$ cat src/rtl/register_read_port.sv
// Back-pressured read port for the register bank. Reads are looked up at
// acceptance (with same-edge write bypass) and queued in a 2-entry response FIFO.
module register_read_port #(
    parameter int NUM_REGS = 8,
    parameter int DATA_W   = 8,
    parameter int ADDR_W   = 4
) (
    input  logic                       clk,
    input  logic                       rst,
    input  logic [NUM_REGS*DATA_W-1:0] reg_values,
    input  logic                       wr_en,
    input  logic [ADDR_W-1:0]          wr_addr,
    input  logic [DATA_W-1:0]          wr_data,
    input  logic                       req_valid,
    output logic                       req_ready,
    input  logic [ADDR_W-1:0]          req_addr,
    output logic                       rsp_valid,
    input  logic                       rsp_ready,
    output logic [DATA_W-1:0]          rsp_data,
    output logic                       rsp_err
);

    localparam logic [ADDR_W:0] NumRegs = (ADDR_W+1)'(NUM_REGS);

    logic [DATA_W:0]   mem_q [2];
    logic              wr_ptr_q, wr_ptr_d;
    logic              rd_ptr_q, rd_ptr_d;
    logic [1:0]        count_q, count_d;

    logic              push, pop;
    logic              in_range;
    logic [DATA_W-1:0] reg_sel;
    logic [DATA_W:0]   new_entry;

    assign req_ready = rst && (count_q != 2'd2);
    assign rsp_valid = (count_q != 2'd0);
    assign push      = req_valid && req_ready;
    assign pop       = rsp_valid && rsp_ready;
    assign in_range  = {1'b0, req_addr} < NumRegs;

    always_comb begin
        reg_sel = '0;
        for (int i = 0; i < NUM_REGS; i++) begin
            if (req_addr == ADDR_W'(i)) begin
                reg_sel = reg_values[i*DATA_W +: DATA_W];
            end
        end
    end

    // An equal in-range request address implies the write is in range too,
    // so out-of-range writes can never bypass.
    always_comb begin
        new_entry = '0;
        if (!in_range) begin
            new_entry = {1'b1, {DATA_W{1'b0}}};
        end else if (wr_en && (wr_addr == req_addr)) begin
            new_entry = {1'b0, wr_data};
        end else begin
            new_entry = {1'b0, reg_sel};
        end
    end

    always_comb begin
        wr_ptr_d = wr_ptr_q;
        rd_ptr_d = rd_ptr_q;
        count_d  = count_q;
        if (push) begin
            wr_ptr_d = ~wr_ptr_q;
        end
        if (pop) begin
            rd_ptr_d = ~rd_ptr_q;
        end
        case ({push, pop})
            2'b10:   count_d = count_q + 2'd1;
            2'b01:   count_d = count_q - 2'd1;
            default: count_d = count_q;
        endcase
    end

    always_ff @(posedge clk or negedge rst) begin
        if (!rst) begin
            wr_ptr_q <= 1'b0;
            rd_ptr_q <= 1'b0;
            count_q  <= 2'd0;
            mem_q[0] <= '0;
            mem_q[1] <= '0;
        end else begin
            wr_ptr_q <= wr_ptr_d;
            rd_ptr_q <= rd_ptr_d;
            count_q  <= count_d;
            if (push) begin
                mem_q[wr_ptr_q] <= new_entry;
            end
        end
    end

    always_comb begin
        rsp_data = '0;
        rsp_err  = 1'b0;
        if (count_q != 2'd0) begin
            rsp_data = mem_q[rd_ptr_q][DATA_W-1:0];
            rsp_err  = mem_q[rd_ptr_q][DATA_W];
        end
    end

endmodule

$ cat config.mk
export PLATFORM = asap7
export DESIGN_NAME = register_read_port
export DESIGN_NICKNAME = d
export VERILOG_FILES = /design/src/rtl/register_read_port.sv
export SDC_FILE = /design/constraint.sdc
export NUM_CORES = 1
export LEC_CHECK = 0
export BUFFER_PORTS_ARGS = -buffer_cell BUFx4_ASAP7_75t_R
export CAP_MARGIN = 0
export CELL_PAD_IN_SITES_DETAIL_PLACEMENT = 1
export CELL_PAD_IN_SITES_GLOBAL_PLACEMENT = 1
export CORE_UTILIZATION = 40
export CORNER = WC
export DETAILED_ROUTE_END_ITERATION = 7
export PLACE_DENSITY = 0.95
export SETUP_SLACK_MARGIN = 20.0
export SYNTH_ARGS = -nofsm -noshare
export SYNTH_HDL_FRONTEND = slang
export SYNTH_SLANG_ARGS = --single-unit
$ cat constraint.sdc
# times in ps, capacitances in fF
create_clock -name clk -period 650 [get_ports clk]
set_input_delay 65 -clock clk [delete_from_list [all_inputs] [get_ports clk]]
set_output_delay 65 -clock clk [all_outputs]
set_load 2 [all_outputs]
==> results.json, run 1 <==
{
  "status": "finished clean",
  "timing.hold.worst.class": "input pin to asynchronous set/reset pin",
  "wl_um": 801,
  "crit_path_cell_trace": "NAND2x1, OA211x2, BUFx4",
  "clock_tree.root_cell": "BUFx2_ASAP7_75t_R",
  "placement_rows": 31,
  "ys_top_cells_by_area": "DFFASRHQNx1_ASAP7_75t_R, AO32x1_ASAP7_75t_R, AND2x2_ASAP7_75t_R",
  "post_route_cell_area_um2": 38.9,
  "remaining_drc_errors": 0,
  "post_drt_via_cell_ratio": 6.52,
  "maxCapViolations": 0,
  "detail-route-antenna-nets": 0,
  "buffer_ports.inserted": 95,
  "synth_top_flop_cell": "DFFASRHQNx1_ASAP7_75t_R",
  "syn-mean-instance-area_um2": 0.119,
  "aggregate_global_route_resource_usage_pct": 8.93,
  "fin_tns_setup_ps": 0,
  "io-pin-count": 96,
  "worst_setup_path_start_kind": "flip-flop",
  "grt_overflow": 0,
  "async_set_or_reset_flop_fraction_in_the_synthesized_netlist_pct": 100,
  "maxSlewHeadroom_pct": 20.3,
  "worstMarginPinSlew_ps": 255,
  "synth.lib_cells_used.distinct": 30,
  "cts_tree": "done",
  "fmax_mhz": 2050,
  "vias_after_detailed_routing": 2543,
  "dieArea_um2": 112,
  "required_ps": 585,
  "n_antenna_cell": 0,
  "leakagePower_nw": 435,
  "number_of_buffers_added_by_the_clock_tree_synthesis_step": 3,
  "timing.final.crit_period_ps": 487,
  "synthCells": 248,
  "timing.final.hold_violations": 0,
  "ir_worst_vdd_uv": 1100,
  "layout_worst_path_cycle_share_pct": 74.9,
  "critical_path.reg2reg.startpoint": "count_q[0]",
  "drive_gt1_share_pct": 50.3,
  "power_per_cell_area_mw_per_mm2": 4040,
  "hpwlAfterDp_um": 686,
  "cts.htree.levels": 1,
  "initial_util_pct": 41.3,
  "ys_warn_count": 1,
  "via_count_of_the_first_global_routing_pass": 2721,
  "syn_area_um2": 29.5,
  "max_stage_delay_ps": 202,
  "criticalPathCategory": "flip-flop to output pin",
  "syn2layout_area_growth_pct": 32.1,
  "gp_routability_congestion": 0.550,
  "post-synth-top-area-fraction_pct": 28.3,
  "initialDrtViolationCount": 51,
  "fp.dieH_um": 10.6,
  "insertion_delay_ps": 71,
  "grt_first_pass_wirelength_um": 1290,
  "cts-root-to-sink-buffers": 2,
  "worst-path-max-fanout": 19,
  "timing.final.setup_violations": 0,
  "postPlaceCellArea_um2": 38.6,
  "worst_clock_skew_ps": 6.84,
  "avgRoutedWirePerCell_um": 2.05,
  "design.final.nets": 414,
  "rr_worst_depth": 4,
  "clkSinkCount": 22,
  "critical_path.reg2reg.endpoint": "mem_q[1]",
  "setup.worst_path.end_class": "output pin",
  "timing_max_transition_violations_final": 0,
  "ys_ff_latch": 22,
  "worst_path_max_delay_cell": "DFFASRHQNx1_ASAP7_75t_R",
  "rsz0062_at_grt": "no",
  "worst_ep_arrival_time_ps": 422,
  "core_area_um2": 71.4,
  "ys_seq_area_share_pct": 28.3,
  "grt_max_degree": 25,
  "netlist.top_cell.by_area": "DFFASRHQNx1_ASAP7_75t_R",
  "dr.pass1.iters": 4,
  "die_width_um": 10.6,
  "clk_transition_reported_paths_ps": 57,
  "rrSetupSlack_ps": 247
}
-- cells in the mapped netlist, types with 2 or more instances --
master,number
AO221x1_ASAP7_75t_R,2
AO21x1_ASAP7_75t_R,21
AO22x1_ASAP7_75t_R,2
XOR2x2_ASAP7_75t_R,3
OA21x2_ASAP7_75t_R,6
AND3x1_ASAP7_75t_R,8
AO222x2_ASAP7_75t_R,2
AND4x1_ASAP7_75t_R,9
NAND2x1_ASAP7_75t_R,12
AO32x1_ASAP7_75t_R,24
OA211x2_ASAP7_75t_R,10
BUFx2_ASAP7_75t_R,22
DFFASRHQNx1_ASAP7_75t_R,22
AOI21x1_ASAP7_75t_R,2
NOR2x1_ASAP7_75t_R,3
OR2x2_ASAP7_75t_R,8
BUFx3_ASAP7_75t_R,18
OR3x1_ASAP7_75t_R,3
OAI21x1_ASAP7_75t_R,2
AND2x2_ASAP7_75t_R,28
XNOR2x2_ASAP7_75t_R,4
AO211x2_ASAP7_75t_R,2
OR4x1_ASAP7_75t_R,5
INVx1_ASAP7_75t_R,24
-- report_power, final --
group | internal [mW] | total [mW] | leakage, nW | switching [mW]
Sequential | 0.0431 | 0.0565 | 46.0 | 0.0133
Combinational | 0.0531 | 0.0872 | 385 | 0.0337
Clock | 0.00428 | 0.0137 | 3.89 | 0.00939
-- final cells by class --
cell class / instances / area [µm²]
fill: 536 / 32.5
multi-input combinational: 159 / 16.7
timing repair buffer: 96 / 9.77
sequential: 22 / 8.34
tap: 62 / 1.81
inverter: 25 / 1.11
tie: 22 / 0.962
clock buffer: 3 / 0.219
clock inverter: 1 / 0.0729
-- cell families after synthesis --
group,Yosys count,synth area share [%]
AOI/OAI and AO/OA,73,28.0
other,1,0.148
buffers and inverters,66,15.0
and+or+nand+nor,78,24.1
DFF,22,28.3
xor gates and xnor gates,8,4.40
-- sequential cells by signal, summed over array words and instances, names as in the netlist --
name      cells
mem_q        18
count_q       2
rd_ptr_q      1
wr_ptr_q      1
-- through the flow --
stage / hold slack, ps / instances / util [%] / setup slack [ps] / total power [mW]
finish: 16.4 / 390 / 54.5 / 163 / 0.157
global route: 14.4 / 390 / 54.5 / 151 / 0.164
CTS: 16.7 / 390 / 54.5 / 161 / 0.158
detailed placement: 86.2 / 385 / 54.0 / 200 / 0.145
global placement: 85.8 / 385 / 54.0 / 212 / 0.143
floorplan: 36.8 / 269 / - / 250 / 0.131
-- routing by layer --
metal	part of all wire, %	wire length [µm]	vias to the layer above	track usage (%)
M1	-	-	998	-
M3	47	376	193	18.2
M5	3.6	29	0	2.38
M4	16	128	32	5.95
M2	33	267	1320	17.0
M6	0	0	0	0
M7	0	0	-	0
-- worst max-delay path, delay by kind of cell (launching register included) --
kind / cells / cell delay, ps
and+or+nand+nor: 1 / 31
AOI/OAI and AO/OA: 1 / 67
buffers and inverters: 1 / 45
DFF: 1 / 202
-- how the worst max path moves through the flow --
stage,from,endpoint,depth (start not counted)
final,rd_ptr_q,rsp_data[4],3
after global routing,rd_ptr_q,rsp_data[1],3
after CTS,rd_ptr_q,rsp_data[4],3
after detailed placement,req_addr[0],mem_q[1],6
after global placement,req_addr[0],mem_q[10],6
after floorplan,count_q[0],mem_q[10],7
-- cells in the final DEF (no fill, tap or decap) --
| cell | n |
|---|---|
| BUFx4_ASAP7_75t_R | 95 |
| AND4x1_ASAP7_75t_R | 9 |
| AOI21x1_ASAP7_75t_R | 2 |
| INVx3_ASAP7_75t_R | 1 |
| XOR2x1_ASAP7_75t_R | 1 |
| AO22x1_ASAP7_75t_R | 2 |
| AO21x1_ASAP7_75t_R | 21 |
| TIEHIx1_ASAP7_75t_R | 22 |
| OA21x2_ASAP7_75t_R | 6 |
| OR3x1_ASAP7_75t_R | 3 |
| NAND2x1_ASAP7_75t_R | 12 |
| XNOR2x2_ASAP7_75t_R | 4 |
| OR3x2_ASAP7_75t_R | 1 |
| AO211x2_ASAP7_75t_R | 2 |
| OR4x1_ASAP7_75t_R | 5 |
| INVx2_ASAP7_75t_R | 1 |
| DFFASRHQNx1_ASAP7_75t_R | 22 |
| OA211x2_ASAP7_75t_R | 10 |
| NOR2x1_ASAP7_75t_R | 3 |
| AO221x1_ASAP7_75t_R | 2 |
| AND3x1_ASAP7_75t_R | 8 |
| NOR3x1_ASAP7_75t_R | 1 |
| OR2x2_ASAP7_75t_R | 8 |
| AO222x2_ASAP7_75t_R | 2 |
| INVx1_ASAP7_75t_R | 24 |
| BUFx2_ASAP7_75t_R | 4 |
| XOR2x2_ASAP7_75t_R | 3 |
| AO32x1_ASAP7_75t_R | 24 |
| OAI21x1_ASAP7_75t_R | 2 |
| AND2x2_ASAP7_75t_R | 28 |
-- timing repair --
action | in CTS | in global routing
hold buffers | 1 | 0
hold endpoints to repair | 22 | 0
setup buffers | 0 | 0
gates resized for setup | 0 | 0
No activity file was read; power rests on OpenSTA's default activity.
==> run 2: changes to the inputs <==
--- a/config.mk
+++ b/config.mk
@@ -9,10 +9,10 @@
 export CAP_MARGIN = 0
 export CELL_PAD_IN_SITES_DETAIL_PLACEMENT = 1
 export CELL_PAD_IN_SITES_GLOBAL_PLACEMENT = 1
-export CORE_UTILIZATION = 40
+export CORE_UTILIZATION = 33
 export CORNER = WC
 export DETAILED_ROUTE_END_ITERATION = 7
-export PLACE_DENSITY = 0.95
+export PLACE_DENSITY = 0.88
 export SETUP_SLACK_MARGIN = 20.0
 export SYNTH_ARGS = -nofsm -noshare
 export SYNTH_HDL_FRONTEND = slang
==> constraint.sdc (replaced) <==
# times in ps, capacitances in fF
create_clock -name clk -period 390 [get_ports clk]
set_input_delay 39 -clock clk [delete_from_list [all_inputs] [get_ports clk]]
set_output_delay 39 -clock clk [all_outputs]
set_load 2 [all_outputs]
==> run 2 against run 1 <==
Power up 90%. Via count rose by 3.5%. Global-route usage is 1.1 points lower. Utilization shrank 6.5 points. Largest power group unchanged.
==> results.json, run 2 (same netlist as run 1, synthesis figures left out) <==
{
  "grt_first_pass_wirelength_um": 1350,
  "vias_after_detailed_routing": 2632,
  "status": "finished clean",
  "syn2layout_area_growth_pct": 40.6,
  "worst_clock_skew_ps": 5.35,
  "placement_rows": 34,
  "timing.final.crit_period_ps": 390,
  "net_switching_share_of_the_total_power_pct": 34.7,
  "power_per_cell_area_mw_per_mm2": 7230,
  "die_width_um": 11.5,
  "crit_family": "flip-flops",
  "n_antenna_cell": 0,
  "wl_um": 845,
  "post_drt_via_cell_ratio": 6.39,
  "timing.final.hold_violations": 0,
  "pwr-share-seq_pct": 28.2,
  "routed_length_on_m4_um": 130,
  "insertion_delay_ps": 71,
  "cts-root-to-sink-buffers": 2,
  "initialDrtViolationCount": 56,
  "crit_path_cell_trace": "BUFx3, NAND2x2, BUFx6f, OA211x2, BUFx6f",
  "initial_util_pct": 34.2,
  "worst_ep_arrival_time_ps": 351,
  "cell_internal_pwr_uw": 195,
  "setup.worst_path.end_class": "output pin",
  "buffer_ports.inserted": 95,
  "design.final.nets": 430,
  "number_of_buffers_added_by_the_clock_tree_synthesis_step": 3,
  "hpwlAfterDp_um": 720,
  "timing.final.setup_violations": 0,
  "required_ps": 351,
  "clock_tree.root_cell": "BUFx2_ASAP7_75t_R",
  "fp.dieH_um": 11.5,
  "postLayoutCoreUtil_pct": 48.1,
  "largest_register_ffs": 18,
  "remaining_drc_errors": 0,
  "switchingPower_uw": 104,
  "m3_wirelength_um": 399,
  "layout_commonest_cell": "BUFx4_ASAP7_75t_R",
  "holdBufCountCts": 0,
  "maxSlewHeadroom_pct": 52.6,
  "cp_num_buf_inv": 3,
  "cts_tree": "done",
  "aggregate_global_route_resource_usage_pct": 7.78,
  "leakagePower_nw": 483,
  "timing_max_transition_violations_final": 0,
  "final_hold_slack_ps": 2.91,
  "wl_m2_um": 285,
  "worst-path-max-fanout": 5,
  "rsz0062_at_grt": "yes",
  "drive_gt1_share_pct": 54.1,
  "grt_max_degree": 24,
  "worst_path_max_delay_cell": "DFFASRHQNx1_ASAP7_75t_R",
  "gp_routability_congestion": 0.550,
  "combinationalPowerShare_pct": 62.2,
  "criticalPathCategory": "flip-flop to output pin",
  "clk_transition_reported_paths_ps": 57,
  "grt_overflow": 0,
  "worst_setup_path_start_kind": "flip-flop",
  "max_stage_delay_ps": 109,
  "clkSinkCount": 22,
  "avgRoutedWirePerCell_um": 2.05,
  "via_count_of_the_first_global_routing_pass": 2761,
  "totalPowerFinal_uw": 300,
  "registers_with_the_most_flip_flops": "mem_q: 18 flops, count_q: 2 flops",
  "maxCapViolations": 0,
  "core_area_um2": 86.3,
  "dr.pass1.iters": 3,
  "layout_common_cells": "BUFx4_ASAP7_75t_R, AND2x2_ASAP7_75t_R, INVx1_ASAP7_75t_R, AO32x1_ASAP7_75t_R",
  "worstMarginPinSlew_ps": 152,
  "layout_worst_path_cycle_share_pct": 99.9,
  "fmax_mhz": 2570,
  "top_register": "mem_q",
  "detail-route-antenna-nets": 0,
  "timing.hold.worst.class": "input pin to flip-flop",
  "p_clk_share_pct": 9.6,
  "cts.htree.levels": 1,
  "dieArea_um2": 131,
  "cp_common_cell": "BUFx6f_ASAP7_75t_R",
  "ir_worst_vdd_uv": 2080,
  "io-pin-count": 96
}
[run 2: cell types whose count changed in the layout (fill, tap and decap cells not counted), moves of 2 or more]
cell | previous run | this run
BUFx3_ASAP7_75t_R | 0 | 3
NAND2x2_ASAP7_75t_R | 0 | 3
AND3x4_ASAP7_75t_R | 0 | 2
BUFx6f_ASAP7_75t_R | 0 | 12
NAND2x1_ASAP7_75t_R | 12 | 9
BUFx2_ASAP7_75t_R | 4 | 14
BUFx4_ASAP7_75t_R | 95 | 86
AND3x1_ASAP7_75t_R | 8 | 6
[run 2: repair_timing]
item / CTS / global route
setup buffers: 2 / 1
pin swaps: 0 / 1
cloned: 1 / 0
endpoints found under the setup margin: 10 / 26
gates resized for setup: 24 / 6
[run 2: power by group through the flow]
stage | registers (mW) | clock network [mW] | logic, mW
after global routing | 0.0856 | 0.0306 | 0.195
after global placement | 0.0841 | 0 | 0.159
after CTS | 0.0835 | 0.0285 | 0.184
after floorplan | 0.0845 | 0 | 0.134
after detailed placement | 0.0849 | 0 | 0.162
final | 0.0843 | 0.0289 | 0.186
[run 2: layout make-up]
class                      instances  area, µm²
sequential                        22       8.34
tie                               22      0.962
multi-input combinational        159       17.1
tap                               68       1.98
clock buffer                       4      0.394
inverter                          25       1.11
fill                             602       44.8
timing repair buffer             112       11.6
[run 2: through the flow]
step,instances,TNS [ps],instance area [µm²],worst slack (ps)
after floorplan,269,0,30.5,11.5
after global placement,404,0,39.8,16.1
after detailed placement,404,0,39.8,10.4
after CTS,411,0,41.0,9.23
after global routing,412,-117,41.5,-14.9
final,412,0,41.5,0.239
[run 2: final timing paths]
check	depth (start not counted)	slack, ps	from	to
worst max-delay path	5	0.2	count_q[0]	rsp_data[3]
worst min-delay path	3	3	rsp_ready	count_q[1]
worst max register to register	5	28	count_q[0]	mem_q[2]
worst min register to register	1	85	mem_q[17]	mem_q[17]
max in group asynchronous	2	337	rst	mem_q[8]
min in group asynchronous	2	10	rst	rd_ptr_q
[run 2: layer usage]
metal | vias up | part of all wire, % | track usage, %
M1 | 1031 | - | -
M2 | 1381 | 34 | 14.8
M3 | 193 | 47 | 15.9
M4 | 27 | 15 | 4.87
M5 | 0 | 3.6 | 2.52
M6 | 0 | 0 | 0
M7 | - | 0 | 0
[run 2: worst min-delay path, stage by stage]
cell and delay (ps):
BUFx4_ASAP7_75t_R 32, OAI21x1_ASAP7_75t_R 14, AND3x1_ASAP7_75t_R 22
